### config.mk
export PLATFORM = asap7
export DESIGN_NAME = uart_alu_interface_flat
export DESIGN_NICKNAME = d
export VERILOG_FILES = /design/src/rtl/uart_alu_interface_if.sv /design/src/rtl/uart_alu_interface.sv /design/src/flat_wrapper.sv
export SDC_FILE = /design/constraint.sdc
export NUM_CORES = 1
export LEC_CHECK = 0
export BUFFER_PORTS_ARGS = -buffer_cell BUFx2_ASAP7_75t_R
export CORE_MARGIN = 1.2
export CORE_UTILIZATION = 40
export CORNER = WC
export DETAILED_ROUTE_END_ITERATION = 7
export PLACE_DENSITY = 0.67
export SLEW_MARGIN = 15
export SYNTH_ARGS = -nofsm -noshare
export SYNTH_HDL_FRONTEND = slang
export SYNTH_SLANG_ARGS = --single-unit
export TNS_END_PERCENT = 20
### constraint.sdc
# times in ps, capacitances in fF
create_clock -name i_clock -period 390 [get_ports i_clock]
set_clock_uncertainty 15 [all_clocks]
set_input_delay 39 -clock i_clock [delete_from_list [all_inputs] [get_ports i_clock]]
set_output_delay 39 -clock i_clock [all_outputs]
set_load 5 [all_outputs]
### src/rtl/uart_alu_interface_if.sv
// ---------------------------------------------------------------------------
// uart_alu_interface_if
//   Bundles the byte stream, ALU and transmitter signals of the UART/ALU
//   protocol engine.
//   slave  : the protocol engine (consumes rx bytes and ALU result, drives
//            operands, opcode, tx byte/start, busy and drop).
//   master : the surrounding environment (UART rx/tx pair and ALU).
//   Signals:
//     i_tick          16x baud tick pulse
//     i_rx_data_valid received byte strobe
//     i_rx_data       received byte
//     i_alu_result    combinational ALU output
//     o_alu_data_a/b  registered operands
//     o_alu_op        registered opcode
//     o_tx_data       registered transmit byte
//     o_tx_start      one-cycle transmit start
//     o_busy          command in flight (SEND / WAIT_TX)
//     o_drop          one-cycle pulse, a received byte was discarded
// ---------------------------------------------------------------------------
interface uart_alu_interface_if #(
  parameter int NB_DATA = 8,
  parameter int NB_OP   = 6
);
  logic               i_tick;
  logic               i_rx_data_valid;
  logic [NB_DATA-1:0] i_rx_data;
  logic [NB_DATA-1:0] i_alu_result;
  logic [NB_DATA-1:0] o_alu_data_a;
  logic [NB_DATA-1:0] o_alu_data_b;
  logic [NB_OP-1:0]   o_alu_op;
  logic [NB_DATA-1:0] o_tx_data;
  logic               o_tx_start;
  logic               o_busy;
  logic               o_drop;

  modport slave (
    input  i_tick, i_rx_data_valid, i_rx_data, i_alu_result,
    output o_alu_data_a, o_alu_data_b, o_alu_op, o_tx_data,
           o_tx_start, o_busy, o_drop
  );

  modport master (
    output i_tick, i_rx_data_valid, i_rx_data, i_alu_result,
    input  o_alu_data_a, o_alu_data_b, o_alu_op, o_tx_data,
           o_tx_start, o_busy, o_drop
  );
endinterface

### src/rtl/uart_alu_interface.sv
// ---------------------------------------------------------------------------
// uart_alu_interface
//   Collects operand A, operand B and opcode bytes from the UART receiver,
//   presents them to a combinational ALU, captures the result and launches
//   it on the UART transmitter, then refuses new bytes until the frame plus
//   a guard interval has elapsed (counted in 16x baud ticks).
//   Ports:
//     i_clock  system clock, rising edge
//     i_reset  synchronous active-high reset
//     bus      uart_alu_interface_if.slave (rx stream, ALU, tx, status)
// ---------------------------------------------------------------------------
module uart_alu_interface #(
  parameter int NB_DATA     = 8,
  parameter int NB_OP       = 6,
  parameter int NB_STOP     = 1,
  parameter int GUARD_TICKS = 16,
  parameter int FRAME_TICKS = 16*(1+NB_DATA+NB_STOP)+GUARD_TICKS,
  parameter int NB_TICK_CNT = $clog2(FRAME_TICKS)
) (
  input  logic                  i_clock,
  input  logic                  i_reset,
  uart_alu_interface_if.slave   bus
);

  typedef enum logic [2:0] {
    WAIT_A  = 3'd0,
    WAIT_B  = 3'd1,
    WAIT_OP = 3'd2,
    SEND    = 3'd3,
    WAIT_TX = 3'd4
  } state_t;

  localparam logic [NB_TICK_CNT-1:0] LAST_TICK = NB_TICK_CNT'(FRAME_TICKS-1);

  state_t                 state_q;
  logic [NB_TICK_CNT-1:0] cnt_q;
  logic [NB_DATA-1:0]     a_q;
  logic [NB_DATA-1:0]     b_q;
  logic [NB_OP-1:0]       op_q;
  logic [NB_DATA-1:0]     tx_data_q;
  logic                   tx_start_q;
  logic                   drop_q;

  always_ff @(posedge i_clock) begin
    if (i_reset) begin
      state_q    <= WAIT_A;
      cnt_q      <= '0;
      a_q        <= '0;
      b_q        <= '0;
      op_q       <= '0;
      tx_data_q  <= '0;
      tx_start_q <= 1'b0;
      drop_q     <= 1'b0;
    end else begin
      // Pulses default low; they are raised for exactly one cycle below.
      tx_start_q <= 1'b0;
      drop_q     <= 1'b0;
      case (state_q)
        WAIT_A: begin
          if (bus.i_rx_data_valid) begin
            a_q     <= bus.i_rx_data;
            state_q <= WAIT_B;
          end
        end
        WAIT_B: begin
          if (bus.i_rx_data_valid) begin
            b_q     <= bus.i_rx_data;
            state_q <= WAIT_OP;
          end
        end
        WAIT_OP: begin
          if (bus.i_rx_data_valid) begin
            op_q    <= bus.i_rx_data[NB_OP-1:0];
            state_q <= SEND;
          end
        end
        SEND: begin
          // The ALU has had the whole SEND cycle to settle on the new opcode.
          tx_data_q  <= bus.i_alu_result;
          tx_start_q <= 1'b1;
          cnt_q      <= '0;
          state_q    <= WAIT_TX;
          if (bus.i_rx_data_valid) drop_q <= 1'b1;
        end
        WAIT_TX: begin
          if (bus.i_tick) begin
            if (cnt_q == LAST_TICK) begin
              cnt_q   <= '0;
              state_q <= WAIT_A;
            end else begin
              cnt_q <= cnt_q + NB_TICK_CNT'(1);
            end
          end
          // A byte arriving on the exit cycle is still discarded.
          if (bus.i_rx_data_valid) drop_q <= 1'b1;
        end
        default: begin
          state_q <= WAIT_A;
          cnt_q   <= '0;
        end
      endcase
    end
  end

  assign bus.o_alu_data_a = a_q;
  assign bus.o_alu_data_b = b_q;
  assign bus.o_alu_op     = op_q;
  assign bus.o_tx_data    = tx_data_q;
  assign bus.o_tx_start   = tx_start_q;
  assign bus.o_drop       = drop_q;
  assign bus.o_busy       = (state_q == SEND) || (state_q == WAIT_TX);

endmodule

### src/flat_wrapper.sv
// flat-port wrapper written by rule: the top's interface ports become plain ports
module uart_alu_interface_flat 
#(
  parameter int NB_DATA     = 8,
  parameter int NB_OP       = 6,
  parameter int NB_STOP     = 1,
  parameter int GUARD_TICKS = 16,
  parameter int FRAME_TICKS = 16*(1+NB_DATA+NB_STOP)+GUARD_TICKS,
  parameter int NB_TICK_CNT = $clog2(FRAME_TICKS)
)
  (i_clock, i_reset, bus_i_tick, bus_i_rx_data_valid, bus_i_rx_data, bus_i_alu_result, bus_o_alu_data_a, bus_o_alu_data_b, bus_o_alu_op, bus_o_tx_data, bus_o_tx_start, bus_o_busy, bus_o_drop);
  uart_alu_interface_if #(.NB_DATA(NB_DATA), .NB_OP(NB_OP)) bus_i ();
  input  logic i_clock;
  input  logic i_reset;
  input wire logic [$bits(bus_i.i_tick)-1:0] bus_i_tick;
  input wire logic [$bits(bus_i.i_rx_data_valid)-1:0] bus_i_rx_data_valid;
  input wire logic [$bits(bus_i.i_rx_data)-1:0] bus_i_rx_data;
  input wire logic [$bits(bus_i.i_alu_result)-1:0] bus_i_alu_result;
  output wire logic [$bits(bus_i.o_alu_data_a)-1:0] bus_o_alu_data_a;
  output wire logic [$bits(bus_i.o_alu_data_b)-1:0] bus_o_alu_data_b;
  output wire logic [$bits(bus_i.o_alu_op)-1:0] bus_o_alu_op;
  output wire logic [$bits(bus_i.o_tx_data)-1:0] bus_o_tx_data;
  output wire logic [$bits(bus_i.o_tx_start)-1:0] bus_o_tx_start;
  output wire logic [$bits(bus_i.o_busy)-1:0] bus_o_busy;
  output wire logic [$bits(bus_i.o_drop)-1:0] bus_o_drop;
  assign bus_i.i_tick = bus_i_tick;
  assign bus_i.i_rx_data_valid = bus_i_rx_data_valid;
  assign bus_i.i_rx_data = bus_i_rx_data;
  assign bus_i.i_alu_result = bus_i_alu_result;
  assign bus_o_alu_data_a = bus_i.o_alu_data_a;
  assign bus_o_alu_data_b = bus_i.o_alu_data_b;
  assign bus_o_alu_op = bus_i.o_alu_op;
  assign bus_o_tx_data = bus_i.o_tx_data;
  assign bus_o_tx_start = bus_i.o_tx_start;
  assign bus_o_busy = bus_i.o_busy;
  assign bus_o_drop = bus_i.o_drop;
  uart_alu_interface #(.NB_DATA(NB_DATA), .NB_OP(NB_OP), .NB_STOP(NB_STOP), .GUARD_TICKS(GUARD_TICKS), .FRAME_TICKS(FRAME_TICKS), .NB_TICK_CNT(NB_TICK_CNT)) u_core (.i_clock(i_clock), .i_reset(i_reset), .bus(bus_i));
endmodule
=== Word level (Yosys, flattened, before mapping) ===
Cells that the tools add are included.

* Bitwise gates (word level): 2
* Eq/ne operators: 10
* Mux-type cells: 11
* Magnitude comparators: 0
* Reductions and logical operators: 10
* Add/subtract/negate cells: 1
* Div/mod/pow operators: 0
* Shifts and indexed selects: 0
* Multiply operators: 0

{| class="wikitable"
|+ Operators by type and width
! cell !! count
|-
| two-way mux 8 bit || 2
|-
| case mux 8 bit (2 select lines) || 1
|-
| two-way mux 3 bit || 5
|-
| case mux 3 bit (5 select lines) || 1
|-
| adder 8 x 1 -> 8 bit, second input constant || 1
|-
| == test 8 bit, second input constant || 1
|-
| inequality test 2 bit, second input constant || 4
|-
| AND reduction 2 bit || 4
|-
| == test 3 x 2 -> 1 bit, second input constant || 2
|-
| AND reduction 5 bit || 1
|-
| OR reduction 2 bit || 2
|-
| == test 3 x 1 -> 1 bit, second input constant || 1
|-
| == test 3 bit, second input constant || 1
|-
| logical NOT 3 bit || 1
|-
| OR reduction 3 bit || 1
|-
| two-way mux 1 bit || 2
|-
| inequality test 2 x 1 -> 1 bit, second input constant || 1
|-
| NOT 1 bit || 2
|-
| logical OR 1 bit || 1
|}

* ROM bits: 0
* Register bits: 43
* Input bits: 20
* Word-level logic and storage cells: 42
* Output and inout bits: 33
* Bits in latches: 0
* Memories kept: 0
* Memory bits (writable): 0

=== Logic depth before layout (Yosys ltp) ===
Gate-level depths: netlist of the first run.

* Depth after elaboration: 4
* Mapped depth: 8
* Gate-level depth less buffers: 4

=== Least setup slack after synthesis of the first run ===
No wires, ideal clock.

* Path kind: reg2reg
* Start point: reg u_core.state_q[2]
* End point: reg u_core.b_q[6], in the netlist u_core.bus.o_alu_data_b[6]
* Buffers on the path: 3
* Arrival: 357.7 ps
* Period minus slack after synthesis: 400.2 ps
* Setup time: 27.6 ps
* Data required time: 347.4 ps
* Path slack: -10.2 ps
* Stages on the path, launching flop included: 8
* Path through: DFFHQNx1 -> INVx2 -> OR4x1 -> BUFx3 -> BUFx2 -> NAND2x1 -> OA211x2 -> BUFx2

* Cells in the longest elaborated chain, start to end: 2

{| class="wikitable"
|+ RTL lines
! what !! line !! RTL
|-
| start: declaration || uart_alu_interface.sv:35 || <nowiki>state_t state_q;</nowiki>
|-
| start signal: assignment || uart_alu_interface.sv:46 || <nowiki>state_q <= WAIT_A;</nowiki>
|-
| start signal: assignment || uart_alu_interface.sv:62 || <nowiki>state_q <= WAIT_B;</nowiki>
|-
| start signal: assignment || uart_alu_interface.sv:68 || <nowiki>state_q <= WAIT_OP;</nowiki>
|-
| == test 3 x 1 -> 1 bit || uart_alu_interface.sv:58 || <nowiki>case (state_q)</nowiki>
|-
| AND reduction 2 bit (no source line) || - ||
|-
| end signal: assignment || uart_alu_interface.sv:67 || <nowiki>b_q <= bus.i_rx_data;</nowiki>
|-
| end: declaration || uart_alu_interface.sv:38 || <nowiki>logic [NB_DATA-1:0] b_q;</nowiki>
|}

Every way passes these cells.
A chain may end at the register's enable or synchronous reset.

=== Worst setup path in the final report of the first run ===
* Start point: reg u_core.state_q[0]
* End point: out bus_o_busy

* Cells in the longest elaborated chain, start to end: 2
* Elaborated cells between the ends (all ways): 3
* Those cells by class: eq/ne (2); reduce/logical (1)

{| class="wikitable"
|+ RTL lines
! what !! line !! RTL
|-
| == test 3 x 2 -> 1 bit or == test 3 bit (tied branches) || uart_alu_interface.sv:111 || <nowiki>assign bus.o_busy = (state_q == SEND) || (state_q == WAIT_TX);</nowiki>
|-
| logical OR 1 bit (*) || uart_alu_interface.sv:111 ||
|-
| end: declaration || flat_wrapper.sv:24 || <nowiki>output wire logic [$bits(bus_i.o_busy)-1:0] bus_o_busy;</nowiki>
|}

Every way passes the cells marked *; elsewhere a longest branch is shown, timed or not.

==> flow_metrics.tcl, run 1 <==
set metrics [dict create \
    status "finished clean" \
    worst_slew_margin_rel 0.6183 \
    io_buffers 52 \
    syn_nets 260 \
    seqPwrFrac 0.567 \
    power_density_nw_per_um2 5578 \
    core_um2 71.41 \
    grt_pass1_vias 1926 \
    synth_warnings 1 \
    fmax_mhz 2587 \
    grtUsagem4 0.01907 \
    drtIter0Drc 30 \
    grt_first_pass_wirelength_um 832 \
    p_comb_frac 0.195 \
    fin_util 0.4949 \
    clkSlewWorstSetupHoldPaths_ps 63 \
    cts_sinks 43 \
    syn_avg_cell_area_um2 0.1225 \
    gr-max-usage-layer "M2" \
    timing.rr.start "u_core.state_q[0]" \
    sw_frac_of_total 0.2857 \
    drv_slew 0 \
    rows 31 \
    wirelength_um 519 \
    m3_usage 0.09992 \
    die_x_um 10.97 \
    grt_setup_unrepaired "true" \
    worst-r2r-cell-count 5 \
    cts_buffers 5 \
    grt_max_degree 23 \
    clockBufferDepth 2 \
    vias 2057 \
    reg2reg_slack_ps 7 \
    path_cells "OR3x1, OAI21x1, BUFx3" \
    critPathSlowestCell "DFFHQNx1" \
    arrival_ps 333 \
    cts_tree "built" \
    syn_to_final_growth_pct 20.18 \
    switching_power_uw 56.33 \
    pwr-share-clk 0.238 \
    synth_cell_type_count 27 \
    cpPeakStageDelay_ps 119 \
    p_int_uw 140.3 \
    die_y_um 10.97 \
    timing.rr.end "u_core.bus.o_alu_data_b[6]" \
    tightest_slew_ps 122.1 \
    final_common_cell "BUFx2" \
    finalCritPeriodShare 0.9910 \
    clk_latency_ps 82 \
    wl_per_cell_um 1.442 \
    worstHoldEndpoint "u_core.bus.o_tx_data[5]" \
    grt.total_usage 0.05195 \
    worstPathMaxFanout 7 \
    start_util 0.4118 \
    min_path_type "in -> reg" \
    whs_path_depth 3 \
    cp.required_ps 336 \
    p_leak_uw 0.4650 \
    cts_root_buf "BUFx2" \
    final_cell_mix "BUFx2 (93), DFFHQNx1 (43), INVx1 (39), NAND2x1 (33), OA211x2 (32)" \
    drive_above_1_share 0.5034 \
    die_area_um2 120.4 \
    globalRoute.totalOverflow 0 \
    endpoint_kind "output port" \
    grt.m2_usage 0.1082 \
    drc 0 \
    finalNetCount 317 \
    fin_crit_ps 386.5 \
    antenna_cells 0 \
    yosysSeqAreaShare 0.4264 \
    yosys_register_bits 43 \
    vdd_ir_drop_max_mv 1.421 \
    syn_inst 240 \
    drv_cap 0 \
    io-pin-count 53 \
    hp-start "bus_i_alu_result[5]" \
    htreeDepth 2 \
    hpwl_um 358.3 \
    dr.pass1.iters 4 \
    synthesis.area_um2 29.41 \
    setup_viol 0 \
    fin_setup_tns_ps 0 \
    critPathKind "reg -> out" \
    ant_nets 0 \
    start_kind "register" \
    vias_per_cell 5.714 \
    gp_congestion 0.5236 \
    hold_viol 0 \
]
==> sequential cells by signal (all words and copies together) (netlist names) <==
register and flops:
u_core.bus.o_alu_data_a 8, u_core.state_q 3, u_core.bus.o_drop 1, u_core.bus.o_tx_data 8
u_core.bus.o_alu_op 6, u_core.bus.o_tx_start 1, u_core.cnt_q 8, u_core.bus.o_alu_data_b 8
==> worst max-delay path, delay by kind of cell (launching register included) <==
family	cells	cell delay (ps)
flops	1	119
simple gates	1	70
buf+inv	1	41
compound gates	1	22
==> cell usage after synthesis, drive strengths merged <==
| cell type | instances | share of area |
|---|---|---|
| DFFHQN | 43 | 0.43 |
| OR4 | 3 | 0.011 |
| AOI21 | 3 | 0.012 |
| INV | 40 | 0.060 |
| AOI211 | 2 | 0.012 |
| AND4 | 1 | 0.0035 |
| NAND2 | 33 | 0.098 |
| OAI21 | 7 | 0.028 |
| AO21 | 1 | 0.0035 |
| AND3 | 4 | 0.012 |
| AO221 | 1 | 0.0050 |
| AND2 | 3 | 0.0089 |
| OR5 | 1 | 0.0040 |
| OA211 | 32 | 0.13 |
| AO32 | 1 | 0.0040 |
| OA21 | 4 | 0.014 |
| OR3 | 8 | 0.024 |
| OR2 | 3 | 0.0099 |
| BUF | 45 | 0.12 |
| NOR2 | 5 | 0.015 |
==> how the worst max path moves through the flow <==
stage / startpoint / end / slack (ps) / cells past startpoint
2_1_floorplan: u_core.state_q[2] / u_core.bus.o_drop / 1 / 6
3_3_place_gp: u_core.state_q[0] / u_core.cnt_q[5] / 17 / 5
3_5_place_dp: u_core.state_q[0] / u_core.cnt_q[5] / 13 / 5
4_1_cts: u_core.state_q[1] / bus_o_busy / 2 / 3
5_1_grt: u_core.state_q[0] / bus_o_busy / -12 / 3
6_report: u_core.state_q[0] / bus_o_busy / 4 / 3
==> power groups by stage <==
stage,combinational (uW),sequential (uW),clock [uW]
6_report,38.4,112,47.0
5_1_grt,40.3,112,50.4
4_1_cts,37.5,112,48.0
3_5_place_dp,33.5,116,0
3_3_place_gp,33.4,116,0
2_1_floorplan,29.3,116,0
==> kinds of logic after synthesis <==
| group | after synthesis | share of synthesized area |
|---|---|---|
| buffers and inverters | 85 | 0.1824 |
| AO/OA/AOI/OAI | 51 | 0.2048 |
| AND/OR/NAND/NOR | 61 | 0.1864 |
| flip-flops | 43 | 0.4264 |
==> final cells by class <==
class                      instances  area (um2)
sequential                        43       12.54
tap                               62       1.808
clock buffer                       6      0.4374
timing repair buffer              95       7.130
multi-input combinational        112       11.52
inverter                          40       1.764
fill                             396       36.07
clock inverter                     2      0.1458
==> per-stage QoR <==
stage | power [uW] | area (um2) | hold WS [ps] | setup WS (ps) | std cells
final | 197.1 | 35.34 | 7.361 | 3.501 | 360
after global routing | 202.9 | 35.34 | 0.03708 | -11.65 | 360
after CTS | 197.3 | 34.76 | 3.362 | 1.804 | 353
after detailed placement | 149.8 | 32.16 | 63.83 | 13.43 | 318
after global placement | 149.6 | 32.16 | 63.56 | 17.36 | 318
after floorplan | 144.9 | 29.45 | 26.86 | 1.166 | 240
==> per-layer routing <==
metal,part of all wire,wire (um),vias up
M2,0.40,210,1077
M4,0.064,33,40
M7,0,0,-
M1,-,-,860
M3,0.47,242,80
M6,0,0,0
M5,0.064,33,0
==> timing repair <==
item                                   4_1_cts  5_1_grt
gates resized for setup                      1        4
setup endpoints to repair                    1       15
pin swaps                                    1        1
hold buffers                                22        7
endpoints found under the hold margin       36        7
setup buffers                                5        0
Note: power is estimated with default switching activity, not from simulation.
==> run 2: changes to the inputs <==
--- a/config.mk
+++ b/config.mk
@@ -9,6 +9,7 @@
 export CORE_MARGIN = 1.2
 export CORE_UTILIZATION = 40
 export CORNER = WC
+export CTS_BUF_LIST = BUFx16f_ASAP7_75t_R
 export DETAILED_ROUTE_END_ITERATION = 7
 export PLACE_DENSITY = 0.67
 export SLEW_MARGIN = 15
==> run 2 against run 1 <==
Compared with the run above:
- final cell count shrank 9.2%
- register-to-register slack gained 8 ps
- count of clock-buffer cells in the layout shrank 1
- cell area shrank 3.7%
- worst setup slack gained 12 ps
- global-route usage shrank 0.33 points
- first-iteration DRC count grew 6.7%
- flip-flop and latch count is the same
- maximum frequency grew 3.1%
==> flow_metrics.tcl, run 2 (same netlist as run 1, synthesis figures left out) <==
set metrics [dict create \
    io-pin-count 53 \
    antenna_cells 0 \
    power_density_nw_per_um2 7568 \
    grt_pass1_vias 1816 \
    die_area_um2 120.4 \
    fin_setup_tns_ps 0 \
    core_um2 71.41 \
    clockBufferDepth 2 \
    fill_cells 389 \
    grt_first_pass_wirelength_um 780 \
    final_cell_mix "BUFx2 (58), DFFHQNx1 (43), INVx1 (40), NAND2x1 (33), OA211x2 (32)" \
    clk_latency_ps 55 \
    drv_cap 0 \
    hold_viol 0 \
    clkSlewWorstSetupHoldPaths_ps 15 \
    final_common_cell "BUFx2" \
    finalNetCount 284 \
    globalRoute.totalOverflow 0 \
    vdd_ir_drop_max_mv 3.154 \
    cts_sinks 43 \
    die_y_um 10.97 \
    postCtsHoldBufs 0 \
    cp_top_family "compound AO/OA/AOI/OAI gates" \
    timing.critical_path.buf_inv 0 \
    path_cells "AND2x2, AO21x2, AO32x1, OA211x2" \
    cts_tree "built" \
    vias 1893 \
    drtIter0Drc 32 \
    setup_viol 0 \
    grt_setup_unrepaired "false" \
    finalCritPeriodShare 0.9608 \
    critPathKind "reg -> reg" \
    arrival_ps 409 \
    start_util 0.4118 \
    wl_per_cell_um 1.474 \
    tightest_slew_ps 149.6 \
    status "finished clean" \
    fin_crit_ps 374.7 \
    gp_congestion 0.5236 \
    min_path_type "in -> reg" \
    placed_area_um2 32.16 \
    fmax_mhz 2669 \
    vias_per_cell 5.789 \
    place_inst 318 \
    io_buffers 52 \
    grt_max_degree 23 \
    p_leak_uw 0.4572 \
    drv_slew 0 \
    cts_buffers 5 \
    grt.total_usage 0.04864 \
    wirelength_um 482 \
    cpPeakStageDelay_ps 112 \
    rows 31 \
    cp.required_ps 424 \
    fin_util 0.4767 \
    htreeDepth 2 \
    cts_root_buf "BUFx16f" \
    postCtsSetupBuffers 1 \
    post_cts_resized 0 \
    fin_cells 327 \
    worstPathMaxFanout 10 \
    ant_nets 0 \
    drive_above_1_share 0.4340 \
    die_x_um 10.97 \
    dr.pass1.iters 3 \
    worst_slew_margin_rel 0.5326 \
    drc 0 \
    critPathSlowestCell "DFFHQNx1" \
    syn_to_final_growth_pct 15.77 \
    design_area_um2 34.04 \
    start_kind "register" \
    hpwl_um 358.3 \
    endpoint_kind "register" \
]
==> run 2: cell count changes in the layout (fill, tap and decap cells not counted) <==
cell / delta
BUFx16f: +5
BUFx2: -35
OR3x1: +1
BUFx6f: -1
BUFx5: +1
INVx1: +1
BUFx3: -4
OR3x2: -1
==> run 2: layer usage <==
metal	GRT usage	wire length (um)	vias up
M7	0	0	-
M6	0	0	0
M5	0.02247	30	0
M4	0.02202	38	35
M3	0.08933	214	94
M2	0.1048	198	970
M1	-	-	794
==> run 2: worst paths after layout <==
path | from | endpoint | slack, ps | cells after the start
setup / recovery | u_core.state_q[0] | u_core.cnt_q[4] | 15 | 4
hold / removal | bus_i_rx_data_valid | u_core.bus.o_drop | 5 | 2
hold reg to reg | u_core.cnt_q[3] | u_core.cnt_q[3] | 70 | 1
setup reg to reg | u_core.state_q[0] | u_core.cnt_q[4] | 15 | 4
==> run 2: stage by stage <==
step | power [uW] | hold slack [ps] | setup slack [ps]
6_report | 257.6 | 5.335 | 15.28
5_1_grt | 263.6 | 4.660 | 2.643
4_1_cts | 259.6 | 3.883 | 14.92
3_5_place_dp | 149.8 | 63.83 | 13.43
3_3_place_gp | 149.6 | 63.56 | 17.36
2_1_floorplan | 144.9 | 26.86 | 1.166
==> run 2: power breakdown <==
part / switching (uW) / internal, uW / total [uW]
Sequential: 3.33 / 110 / 114
Clock: 39.4 / 71.1 / 111
Combinational: 18.7 / 14.4 / 33.4
Total: 61.5 / 196 / 258
==> run 2: layout make-up <==
cell class / count / area [um2] / share of cell area
multi-input cells: 112 / 11.50 / 0.3379
inverters: 40 / 1.764 / 0.05182
flip-flops and latches: 43 / 12.54 / 0.3683
well taps: 62 / 1.808 / 0.05310
repair buffers: 62 / 4.636 / 0.1362
clock buffers: 5 / 1.604 / 0.04711
clock inverters: 3 / 0.1895 / 0.005567
==> run 3: changes to the inputs <==
==> constraint.sdc (replaced) <==
# times in ps, capacitances in fF
create_clock -name i_clock -period 325 [get_ports i_clock]
set_clock_uncertainty 15 [all_clocks]
set_input_delay 32.5 -clock i_clock [delete_from_list [all_inputs] [get_ports i_clock]]
set_output_delay 32.5 -clock i_clock [all_outputs]
set_load 5 [all_outputs]
==> run 3 against run 2 <==
Compared with the run above:
- the flow now finishes with violations (setup timing)
- register-to-register slack got worse by 38 ps
- worst setup slack worse by 38 ps
- final cell count up 7.0%
- sequential share of layout area is 2.2 points lower
- flip-flop and latch count is the same
- sequential power up 19%
- critical path depth rose by 2
- non-clock buffer count up 23
- largest power group unchanged
- power up 21%
- first-iteration DRC count did not move
- combinational power is 31% higher
- maximum frequency grew 7.8%
==> flow_metrics.tcl, run 3 (same netlist as run 1, synthesis figures left out) <==
set metrics [dict create \
    endpoint_kind "register" \
    cts_buffers 5 \
    wl_per_cell_um 1.457 \
    p_total_uw 311.2 \
    io-pin-count 53 \
    globalRoute.totalOverflow 0 \
    start_kind "register" \
    dr.pass1.iters 2 \
    critPathKind "reg -> reg" \
    gp_congestion 0.5187 \
    cts_sinks 43 \
    cts_root_buf "BUFx16f" \
    hpwl_um 382.3 \
    grt_setup_unrepaired "true" \
    drv_slew 0 \
    drtIter0Drc 32 \
    syn_to_final_growth_pct 23.15 \
    core_um2 71.41 \
    p_leak_uw 0.5086 \
    antenna_cells 0 \
    placed_area_um2 33.91 \
    postCtsHoldBufs 0 \
    clk_latency_ps 56 \
    setup_viol 30 \
    dp_slack_ps -34.13 \
    cts_tree "built" \
    design_area_um2 36.22 \
    finalCritPeriodShare 1.069 \
    worst_slew_margin_rel 0.7329 \
    io_buffers 52 \
    min_path_type "in -> reg" \
    clockBufferDepth 2 \
    die_y_um 10.97 \
    grt_max_degree 21 \
    hold_viol 0 \
    drv_cap 0 \
    drc 0 \
    layout_setup_ws_ps -22.54 \
    vias_per_cell 5.697 \
    power_density_nw_per_um2 8593 \
    rows 31 \
    fill_cells 393 \
    wirelength_um 510 \
    final_common_cell "BUFx2" \
    vdd_ir_drop_max_mv 5.193 \
    start_util 0.4118 \
    grt_first_pass_wirelength_um 840 \
    grt.total_usage 0.05323 \
    cp.required_ps 345 \
    worstPathMaxFanout 12 \
    fmax_mhz 2877 \
    clkSlewWorstSetupHoldPaths_ps 16 \
    ant_nets 0 \
    htreeDepth 2 \
    arrival_ps 367 \
    die_area_um2 120.4 \
    drive_above_1_share 0.4896 \
    status "finished with violations" \
    fin_crit_ps 347.5 \
    violations "setup timing" \
    grt_pass1_vias 1932 \
    tightest_slew_ps 85.46 \
    finalNetCount 307 \
    final_cell_mix "BUFx2 (74), DFFHQNx1 (43), INVx1 (40), NAND2x1 (32), OA211x2 (32)" \
    vias 1994 \
    die_x_um 10.97 \
]
run 3: layout make-up:
class	instances	area [um2]	share of cell area
clock inverters	3	0.1604	0.004428
flip-flops and latches	43	12.54	0.3462
multi-input cells	112	11.63	0.3213
repair buffers	85	6.707	0.1852
clock buffers	5	1.604	0.04428
inverters	40	1.764	0.04871
well taps	62	1.808	0.04992
run 3: through the flow:
stage	util	TNS [ps]	std cells	hold slack, ps
floorplan	-	-1250	240	22.49
global placement	0.4749	-602.4	338	60.31
detailed placement	0.4749	-662.4	338	60.64
CTS	0.5071	-316.6	350	2.597
global route	0.5071	-683.3	350	2.415
finish	0.5071	-327.2	350	2.684
run 3: power by group:
| part | total, uW | internal, uW | switching [uW] | leakage (uW) |
|---|---|---|---|---|
| Clock | 131 | 84.6 | 46.7 | 0.0371 |
| Combinational | 43.6 | 19.7 | 23.5 | 0.359 |
| Sequential | 136 | 132 | 3.86 | 0.112 |
run 3: critical path, cell delays in order (launching register included):
cell      delay [ps]
DFFHQNx1         105
BUFx3             47
NAND2x2           14
OR3x1             49
BUFx6f            37
NAND2x1           17
OA211x2           41
run 3: final timing paths:
check / slack, ps / start / cells after the start / end
max: -23 / u_core.state_q[0] / 6 / u_core.bus.o_alu_op[1]
min: 3 / bus_i_rx_data_valid / 2 / u_core.bus.o_drop
max reg2reg: -23 / u_core.state_q[0] / 6 / u_core.bus.o_alu_op[1]
min reg2reg: 89 / u_core.cnt_q[3] / 2 / u_core.cnt_q[3]
run 3: routing by layer:
layer	track usage	routed length, um	part of all wire	up-vias
M7	0	0	0	-
M6	0	0	0	0
M5	0.02622	31	0.061	0
M4	0.01611	25	0.049	34
M3	0.09866	229	0.45	90
M2	0.1196	224	0.44	1030
M1	-	-	-	840
run 3: timing repair:
action                                  4_1_cts  5_1_grt
endpoints found under the setup margin       31       39
resized for setup                             8        0
cloned                                        0        0
pin swaps                                    22        3
setup buffers                                 4        0
